<file path="src/rtl/mat_pkg.sv">
// Shared constants and types for the result-matrix readout path.
// Elements are stored with their row/col/last tags so the stream stays self-describing.
package mat_pkg;
   localparam int DATA_W = 19;
   localparam int DIM    = 8;
   localparam int ADDR_W = 6;
   localparam int IDX_W  = 3;

   typedef enum logic [1:0] {
      IDLE  = 2'd0,
      ISSUE = 2'd1,
      DRAIN = 2'd2,
      FIN   = 2'd3
   } rd_state_t;

   typedef struct packed {
      logic [DATA_W-1:0] data;
      logic [IDX_W-1:0]  row;
      logic [IDX_W-1:0]  col;
      logic              last_row;
      logic              last;
   } elem_t;

   function automatic logic [ADDR_W-1:0] elem_addr(input logic [IDX_W-1:0] row,
                                                   input logic [IDX_W-1:0] col);
      return {row, col};
   endfunction
endpackage

</file>
<file path="src/rtl/elem_fifo2.sv">
// Two-entry shift FIFO: slot 0 is always the head, so the head is a plain register.
// A vacated slot is zeroed, which keeps the stream outputs at zero while empty.
module elem_fifo2
   import mat_pkg::*;
(
   input  logic       clk,
   input  logic       rst_n,
   input  logic       i_push,
   input  elem_t      i_din,
   input  logic       i_pop,
   output elem_t      o_head,
   output logic [1:0] o_count
);
   elem_t      r_slot0;
   elem_t      r_slot1;
   logic [1:0] r_count;

   // Storage and occupancy update; the parent never pushes when full or pops when empty.
   always_ff @(posedge clk or negedge rst_n) begin
      if (!rst_n) begin
         r_slot0 <= '0;
         r_slot1 <= '0;
         r_count <= 2'd0;
      end else begin
         case ({i_push, i_pop})
            2'b10: begin
               if (r_count == 2'd0) r_slot0 <= i_din;
               else                 r_slot1 <= i_din;
               r_count <= r_count + 2'd1;
            end
            2'b01: begin
               r_slot0 <= r_slot1;
               r_slot1 <= '0;
               r_count <= r_count - 2'd1;
            end
            2'b11: begin
               if (r_count == 2'd1) begin
                  r_slot0 <= i_din;
               end else begin
                  r_slot0 <= r_slot1;
                  r_slot1 <= i_din;
               end
            end
            default: begin
            end
         endcase
      end
   end

   assign o_head  = r_slot0;
   assign o_count = r_count;
endmodule

</file>
<file path="src/rtl/matrix_result_reader.sv">
// Walks the 8x8 result RAM in row- or column-major order and streams each element
// with row/col/last tags; a 2-entry buffer plus one in-flight read absorbs RAM latency.
module matrix_result_reader
   import mat_pkg::*;
(
   input  logic              clk,
   input  logic              rst,
   input  logic              start,
   input  logic              col_major,
   output logic              busy,
   output logic              done,
   output logic              ram_rd_en,
   output logic [ADDR_W-1:0] ram_rd_addr,
   input  logic [DATA_W-1:0] ram_rd_data,
   output logic [DATA_W-1:0] m_data,
   output logic              m_valid,
   input  logic              m_ready,
   output logic [IDX_W-1:0]  m_row,
   output logic [IDX_W-1:0]  m_col,
   output logic              m_last_row,
   output logic              m_last
);
   rd_state_t        r_state;
   rd_state_t        w_next_state;
   logic [5:0]       r_n;
   logic             r_col_major;
   logic             r_inflight;
   logic [IDX_W-1:0] r_tag_row;
   logic [IDX_W-1:0] r_tag_col;
   logic             r_tag_last_row;
   logic             r_tag_last;

   logic [IDX_W-1:0] w_row;
   logic [IDX_W-1:0] w_col;
   logic             w_issue;
   logic             w_credit_ok;
   logic             w_pop;
   logic [1:0]       w_count;
   elem_t            w_head;
   elem_t            w_din;

   assign w_row = r_col_major ? r_n[2:0] : r_n[5:3];
   assign w_col = r_col_major ? r_n[5:3] : r_n[2:0];

   assign m_valid = (w_count != 2'd0);
   assign w_pop   = m_valid & m_ready;
   // Occupancy after this cycle's pop, counting the read already in flight, must leave room.
   assign w_credit_ok = (({1'b0, w_count} + {2'b00, r_inflight} - {2'b00, w_pop}) < 3'd2);

   // Next-state and read-issue decode.
   always_comb begin
      w_next_state = r_state;
      w_issue      = 1'b0;
      case (r_state)
         IDLE: begin
            if (start) w_next_state = ISSUE;
            else       w_next_state = IDLE;
         end
         ISSUE: begin
            w_issue = w_credit_ok;
            if (w_credit_ok && (r_n == 6'd63)) w_next_state = DRAIN;
            else                               w_next_state = ISSUE;
         end
         DRAIN: begin
            if (w_pop && w_head.last) w_next_state = FIN;
            else                      w_next_state = DRAIN;
         end
         FIN:     w_next_state = IDLE;
         default: w_next_state = IDLE;
      endcase
   end

   // State, issue counter, order latch and the tag riding with the in-flight read.
   always_ff @(posedge clk or negedge rst) begin
      if (!rst) begin
         r_state        <= IDLE;
         r_n            <= 6'd0;
         r_col_major    <= 1'b0;
         r_inflight     <= 1'b0;
         r_tag_row      <= '0;
         r_tag_col      <= '0;
         r_tag_last_row <= 1'b0;
         r_tag_last     <= 1'b0;
      end else begin
         r_state    <= w_next_state;
         r_inflight <= w_issue;
         if ((r_state == IDLE) && start) begin
            r_col_major <= col_major;
            r_n         <= 6'd0;
         end else if (w_issue) begin
            r_n <= r_n + 6'd1;
         end
         if (w_issue) begin
            r_tag_row      <= w_row;
            r_tag_col      <= w_col;
            r_tag_last_row <= (r_n[2:0] == IDX_W'(DIM - 1));
            r_tag_last     <= (r_n == 6'd63);
         end
      end
   end

   assign w_din = '{data: ram_rd_data, row: r_tag_row, col: r_tag_col,
                    last_row: r_tag_last_row, last: r_tag_last};

   elem_fifo2 u_fifo (
      .clk     (clk),
      .rst_n   (rst),
      .i_push  (r_inflight),
      .i_din   (w_din),
      .i_pop   (w_pop),
      .o_head  (w_head),
      .o_count (w_count)
   );

   assign busy        = (r_state == ISSUE) || (r_state == DRAIN);
   assign done        = (r_state == FIN);
   assign ram_rd_en   = w_issue;
   assign ram_rd_addr = elem_addr(w_row, w_col);
   assign m_data      = w_head.data;
   assign m_row       = w_head.row;
   assign m_col       = w_head.col;
   assign m_last_row  = w_head.last_row;
   assign m_last      = w_head.last;
endmodule

</file>
<file path="config.mk">
export PLATFORM = asap7
export DESIGN_NAME = matrix_result_reader
export DESIGN_NICKNAME = d
export VERILOG_FILES = /design/src/rtl/mat_pkg.sv /design/src/rtl/elem_fifo2.sv /design/src/rtl/matrix_result_reader.sv
export SDC_FILE = /design/constraint.sdc
export NUM_CORES = 1
export LEC_CHECK = 0
export BUFFER_PORTS_ARGS = -buffer_cell BUFx2_ASAP7_75t_R
export CELL_PAD_IN_SITES_DETAIL_PLACEMENT = 0
export CELL_PAD_IN_SITES_GLOBAL_PLACEMENT = 1
export CORE_MARGIN = 1.5
export CORE_UTILIZATION = 40
export CORNER = BC
export DETAILED_ROUTE_END_ITERATION = 8
export PLACE_DENSITY = 0.75
export SYNTH_ARGS = -nofsm -noshare
export SYNTH_HDL_FRONTEND = slang
export SYNTH_SLANG_ARGS = --single-unit
</file>
<file path="constraint.sdc">
# times in ps, capacitances in fF
create_clock -name clk -period 290 [get_ports clk]
set_input_delay 29 -clock clk [delete_from_list [all_inputs] [get_ports clk]]
set_output_delay 29 -clock clk [all_outputs]
set_load 1 [all_outputs]
</file>
==> run summary, run 1 <==
For the worst setup path, the data required time is 261 ps. In the layout the commonest cells are INVx1 (74), DFFASRHQNx1 (74), TIEHIx1 (74), BUFx2 (62), OA21x2 (57). On the final layout, the worst clock skew is 3.388 ps. The logs give 6.830% for the overall fraction of global-route tracks in use and 2.498 mW for the total power draw. The die boundary height is 15.59 um, and the count of TritonRoute iterations in the first routing pass is 4.

The detailed-route wire length per cell was 2.060 um; the setup-violating endpoint count in the final report was 0. The transition time of the tightest slew-check pin is 137.6 ps, and the horizontal extent of the die is 15.59 um. The tightest min-delay check is of the input pin to flip-flop type. At the end of routability-driven placement, the weighted congestion stood at 0.5297. For the H-tree depth reported by CTS, the log shows 3. The antenna diode count came out at 0. In the final timing run, aggregate negative setup slack is 0 ps. Walking the worst path, the cells encountered are OA21x2, AO21x2, NAND2x2, INVx3, BUFx2. The peak supply drop is 0.007429 V. First element of the critical path: r_inflight. The synthesized netlist contains 29 unique library cells.

Pin placement for this block handled 61 I/O pins. Buffers inserted during clock tree synthesis total 9. The path depth of the worst reg2reg path came out at 6. The tools report the latest clock arrival within the worst-skew pair as 49 ps. STA classifies the critical path endpoint as an output pin. At the worst endpoint, the arrival time is 248 ps. The count of nets left with antenna violations once routing finished came out at 0. Synthesis produced a netlist whose cell count is 437. The proportion of layout cells with a drive suffix above 1 works out to 34.88%.

The setup path with the least slack is of type flip-flop to output pin. The type of element launching the critical path is a flip-flop. After clock tree synthesis, the clock-pin slew on the worst setup and hold paths is 19 ps. In this run the worst path has a maximum fanout of 16.

Synthesis inferred 74 register bits. The startpoint of the most critical hold path is ram_rd_data[14]. Global routing consumed, on the M3 layer, 12.91% of the routing resources.

Remaining design rule violation count: 0. The startpoint identified for the worst register-to-register timing path is u_fifo.o_count[1]. Among all stages on the critical path, the largest delay is contributed by DFFASRHQNx1. For the half-perimeter wire length of the detailed placement result, the log shows 891.5 um. The layer flagged by global routing as most heavily used is M2. Based on the critical path, the design can be clocked at up to 3605 MHz.

The number of global-route vias before repair came out at 4099. The tools report the root cell of the clock tree as BUFx4. The capturing instance or port of the critical path was ram_rd_en. The maximum number of pins on one net before global-route repair was 41; the combined area of all synthesized cells was 63.41 um^2.

After filler insertion, the fill cell instance count of the layout stands at 812. The growth of design area from synthesis to finish is 16.65%, and the cell area power density is 33770 nW/um^2. Number of endpoints with negative hold slack in the final report: 0.

Dividing the synthesized area by the synthesized cell count gives 0.1451 um^2. The logs give 1347 um for the total length of routed wires and 155.6 um^2 for the floorplan core area. For this run, the slowest stage of the critical path takes 71 ps. In the finished design, the share of the clock period the worst path needs comes to 95.67%. The run gives 1 as the count of yosys warnings during synthesis.

The endpoint identified for the worst register-to-register timing path is u_fifo.o_head[26]. The placement row count is 46, and the normalized max-slew margin is 57.00%. The run gives 243.0 um^2 as the die area. For the count of final max-slew check failures, the log shows 0. Leakage power of the design: 32.12 nW.

After global routing the overflow that remains totals 0. The global-route wire length before repair was 2138 um. The via density per instance was 6.937; the quantity of I/O buffers inserted on ports was 60. The shortest period the worst path allows came out at 277.4 ps. The via count came out at 4537. The final layout contains 581 nets. In this run the deepest clock path goes through 2 buffers. Setup repair after global routing left no endpoint under its margin.

The first routing iteration left 143 violations. Global routing used 2.261% of the available M4 tracks. The logs give 0 for the number of violations of the max-capacitance limit and 60 ps for the setup slack on the worst flop-to-flop path. TritonCTS built the clock tree. The effective utilization at floorplan is 40.75%, and the global-route M2 utilization is 16.18%.

Total number of clock tree sinks: 74. The flow ran to the end, and the final reports show no timing, DRC or antenna violations. The post-synthesis sequential area ratio came out at 44.24%.
-- through the flow --
stage | cell area [um^2] | hold WS, ps | setup slack [ps] | utilization, % | cells
after floorplan | 66.60 | 12.10 | 109.0 | - | 510
after global placement | 71.69 | 39.89 | 56.59 | 46.07 | 636
after detailed placement | 71.69 | 39.54 | 53.87 | 46.07 | 636
after CTS | 73.89 | 2.328 | 12.29 | 47.49 | 653
after global routing | 73.96 | 1.644 | 3.121 | 47.54 | 654
final | 73.96 | 5.156 | 12.57 | 47.54 | 654
-- final cells by class --
type,instances,area (um^2),area share [%]
multi-input cells,248,28.77,38.89
flip-flops and latches,74,28.05,37.93
repair buffers,73,5.657,7.648
inverters,77,3.441,4.652
tie cells,74,3.237,4.376
well taps,92,2.683,3.627
clock buffers,14,1.968,2.661
clock inverters,2,0.1604,0.2168
-- cell families (layout without fill, tap and decap cells) --
family / count (synthesis) / after routing / synth area share (%)
DFF: 74 / 74 / 44.24
buffers and inverters: 114 / 166 / 10.32
xor gates and xnor gates: 1 / 1 / 0.2529
AOI/OAI and AO/OA: 149 / 149 / 31.25
other: 1 / 74 / 0.06898
and+or+nand+nor: 98 / 98 / 13.87
-- flip-flops by register name, summed over array words and instances, names as in the netlist --
name and count:
u_fifo.o_head 27, u_fifo.r_slot1 27, r_n 6, r_tag_col 3, r_tag_row 3, r_state 2
u_fifo.o_count 2, r_col_major 1, r_inflight 1, r_tag_last 1, r_tag_last_row 1
-- critical path, delay by kind of cell, from the launching register on --
family | cells | cell delay (ps)
compound gates | 2 | 67
buf+inv | 2 | 27
flops | 1 | 71
simple gates | 1 | 31
-- layer usage --
layer	wire length (um)	up-vias
M6	0	0
M3	630	304
M4	140	54
M2	529	2514
M5	46	0
M7	0	-
M1	-	1665
-- worst min path at each step --
stage | to | slack [ps] | cells past startpoint
final | u_fifo.o_head[22] | 5 | 3
after global routing | u_fifo.o_head[16] | 2 | 3
after CTS | r_col_major | 2 | 3
after detailed placement | r_tag_last | 40 | 1
after global placement | r_tag_last | 40 | 1
after floorplan | r_col_major | 12 | 0
-- report_power, final --
group          switching [mW]  internal (mW)  total (mW)
Combinational           0.673          0.694        1.37
Sequential              0.128          0.683       0.811
Clock                   0.142          0.178       0.320
-- what timing repair did --
| action | in CTS | in global routing |
|---|---|---|
| setup buffers | 0 | 0 |
| resized for setup | 0 | 0 |
| endpoints found under the hold margin | 1 | 1 |
| hold buffers | 1 | 1 |
-- synth_stat cells, drive strengths merged --
cell | n | area [um^2]
DFFASRHQN | 74 | 28.05
INV | 77 | 3.441
TIEHI | 1 | 0.04374
AO31 | 10 | 2.333
XNOR2 | 1 | 0.1604
AOI21 | 6 | 0.6998
AND3 | 31 | 2.712
AO21 | 23 | 2.027
AO221 | 28 | 4.082
OR4 | 3 | 0.3062
NOR2 | 5 | 0.4374
OR5 | 1 | 0.1166
AND2 | 12 | 1.050
OA21 | 57 | 5.817
AND4 | 2 | 0.2041
AND5 | 2 | 0.2333
OAI21 | 3 | 0.3499
OA31 | 19 | 4.155
NAND2 | 29 | 2.595
OR3 | 13 | 1.137
BUF | 37 | 3.106
OA211 | 3 | 0.3499
No activity file was read; power rests on OpenSTA's default activity.
==> run 2, diff against run 1 <==
==> constraint.sdc (replaced) <==
# times in ps, capacitances in fF
create_clock -name clk -period 290 [get_ports clk]
set_input_delay 0 -clock clk [delete_from_list [all_inputs] [get_ports clk]]
set_output_delay 0 -clock clk [all_outputs]
set_load 1 [all_outputs]
==> run 2 against run 1 <==
The flow now finishes with violations (negative hold slack); largest cell class unchanged; largest power group unchanged; global-route usage up 0.25 points; clock power down 12%; combinational power up 3%; non-clock buffer count up 63; hold slack worse by 5.2 ps; worst setup slack better by 32 ps; fmax up 13%; routed wire length up 4.1%; core utilization up 2.8 points; first-iteration DRC count down 5.6%; power up 0.21%.
==> run summary, run 2 (synthesis results as in run 1) <==
In this run, the number of DRC markers left after iteration 0 of detailed routing was 135. During I/O placement, the number of pins put on the boundary was 61. The maximum clock rate came out at 4082 MHz. Summed over all layers, the routed wires come to 1402 um.

Transition time of the tightest slew-check pin: 116.8 ps. In the global route stage, overall resource usage came out at 7.076%. The shortest period the worst path allows is 245.0 ps. The setup-violating endpoint count in the final report was 0; the number of antenna-violating nets in the routed design was 0. STA classifies the critical path startpoint as a flip-flop.

Buffers inserted during clock tree synthesis total 9. Capturing point of the worst reg2reg path: u_fifo.o_head[12]. The min-delay analysis places its worst path in the category input pin to async pin.

Compared with the post-synthesis result, the final layout area differs by 23.50%. The logs give 60 for the count of hold-fix buffers inserted at cts and 879 um for the half-perimeter wire length of the detailed placement result. The flow ran to the end, but the final reports show violations. The number of violations of the max-capacitance limit was 0. Entering global routing, the biggest net connects 42 pins. At the end of routability-driven placement, the weighted congestion stood at 0.5322. The first global-routing pass estimated 2215 um of wire. Leakage power of the design: 34.69 nW. Number of global-route vias before repair: 4427.

The detailed router put a total of 535 um of wire on M2. In the routed layout, each cell is associated on average with a via count of 6.725. The clock reaches the later pin of the worst-skew pair after 48 ps. The number of setup buffers added after CTS was 0; the post-cts repair resize count was 0. The tools report the count of final max-slew check failures as 0. For the detailed-routed wire length on M3, the log shows 693 um. Critical path start-end classification: flip-flop to output pin. The most common cell after layout, fill and taps aside was BUFx2. Endpoint arrival time on the critical path: 245 ps. The cell area power density was 31970 nW/um^2. The number of fill cells in the layout came out at 837. In the detailed route, the total length drawn on M4 is 135 um.

The floorplan has 46 rows. The count of buffers added on input and output ports is 60. The run gives 63.51% as the normalized max-slew margin. From left edge to right edge, the die measures 15.59 um.

For the final database, setup skew stands at 3.229 ps. The required time reported for the critical path endpoint was 290 ps. The checks that failed: negative hold slack.

Post-CTS clock slew at the launch and capture registers of the worst setup and hold paths: 17 ps. At the end of the flow the core is filled with cells to 50.33%. The tools report the sort of element at the end of the critical path as an output pin. After detailed routing, the number of remaining DRC violations is 0. The worst slack on hold paths was -0.05883 ps. The via count was 4815; the final total negative setup slack was 0 ps. The floorplan step defined a die boundary enclosing 243.0 um^2. The path depth of the worst reg2reg path was 6. The run gives 67 ps as the setup slack on the worst flop-to-flop path. Setup repair after global routing left no endpoint under its margin. The clock net in this run drives a total of 74 sinks. The clock tree synthesis step divided the H-tree into 3 levels. The proportion of layout cells with a drive suffix above 1 works out to 41.35%. The number of endpoints with negative hold slack in the final report is 1, and the ratio of final minimum period to clock period is 84.48%.

Leaving out fill and tap cells, the most frequent cells in the layout are BUFx2 (126), INVx1 (74), DFFASRHQNx1 (74), TIEHIx1 (74), OA21x2 (57). After the last flow step, the layout net total stands at 644. After detailed routing, the average wire length per cell comes to 1.958 um. After global routing the overflow that remains totals 0. For the count of TritonRoute iterations in the first routing pass, the log shows 4. The die is 15.59 um tall.

The core region is 155.6 um^2. The number of antenna diodes in the final layout is 0. Traced cell by cell, the critical path runs through BUFx6f, AO21x1, AO21x2, NAND2x2, INVx3, BUFx2.

The tools report the beginning of the worst register-to-register path as u_fifo.o_count[1]. Once the floorplan was initialized, standard cells occupied 40.75% of the core. Of all nets on the critical path, the largest fanout is 37.

TritonCTS built the clock tree. VDD sags by at most 0.006066 V. Among all stages on the critical path, the largest delay is contributed by DFFASRHQNx1.

The longest clock path from root to sink contains 2 buffers. The root cell of the clock tree was BUFx4. The delay of the slowest cell on the worst path is 47 ps.
## run 2: cell type report
class	count	area (um^2)	share of cell area [%]
Timing Repair Buffer	136	10.31	13.16
Tie cell	74	3.237	4.133
Clock buffer	14	1.750	2.234
Clock inverter	1	0.07290	0.09309
Tap cell	92	2.683	3.426
Multi-Input combinational cell	248	28.77	36.73
Inverter	77	3.441	4.394
Sequential cell	74	28.05	35.82
## run 2: critical path: cells and delay by family, from the launching register on
kind	cells	cell delay, ps
AO/OA/AOI/OAI	2	59
AND/OR/NAND/NOR	1	32
buffers and inverters	3	53
flip-flops	1	47
## run 2: per-layer routing
metal | global-route usage (%) | up-vias | part of all wire [%]
M4 | 2.389 | 51 | 9.6
M7 | 0 | - | 0
M1 | - | 1790 | -
M6 | 0 | 0 | 0
M3 | 14.05 | 321 | 49
M2 | 16.09 | 2651 | 38
M5 | 2.009 | 2 | 2.7
## run 2: where the power goes
group / internal (mW) / switching [mW]
sequential: 0.683 / 0.126
clock: 0.149 / 0.133
combinational: 0.721 / 0.691
## run 2: how the worst max path moves through the flow
stage	from	end	slack (ps)
after CTS	r_inflight	ram_rd_en	44
after floorplan	u_fifo.o_count[0]	u_fifo.r_slot1[0]	109
after global placement	u_fifo.o_count[1]	u_fifo.o_head[26]	84
final	u_fifo.o_count[1]	ram_rd_en	45
after detailed placement	u_fifo.o_count[1]	u_fifo.o_head[15]	81
after global routing	r_inflight	ram_rd_en	34
## run 2: stage by stage
step                total power [mW]  worst slack [ps]  area (um^2)  hold slack (ps)  cells
finish                         2.503             45.00        78.31         -0.05883    716
global route                   2.600             33.61        78.31          0.03591    716
CTS                            2.511             44.42        77.94           0.1602    711
detailed placement             2.202             80.83        71.75            15.16    636
global placement               2.190             84.36        71.75            14.99    636
floorplan                      1.991             109.0        66.60           -16.90    510
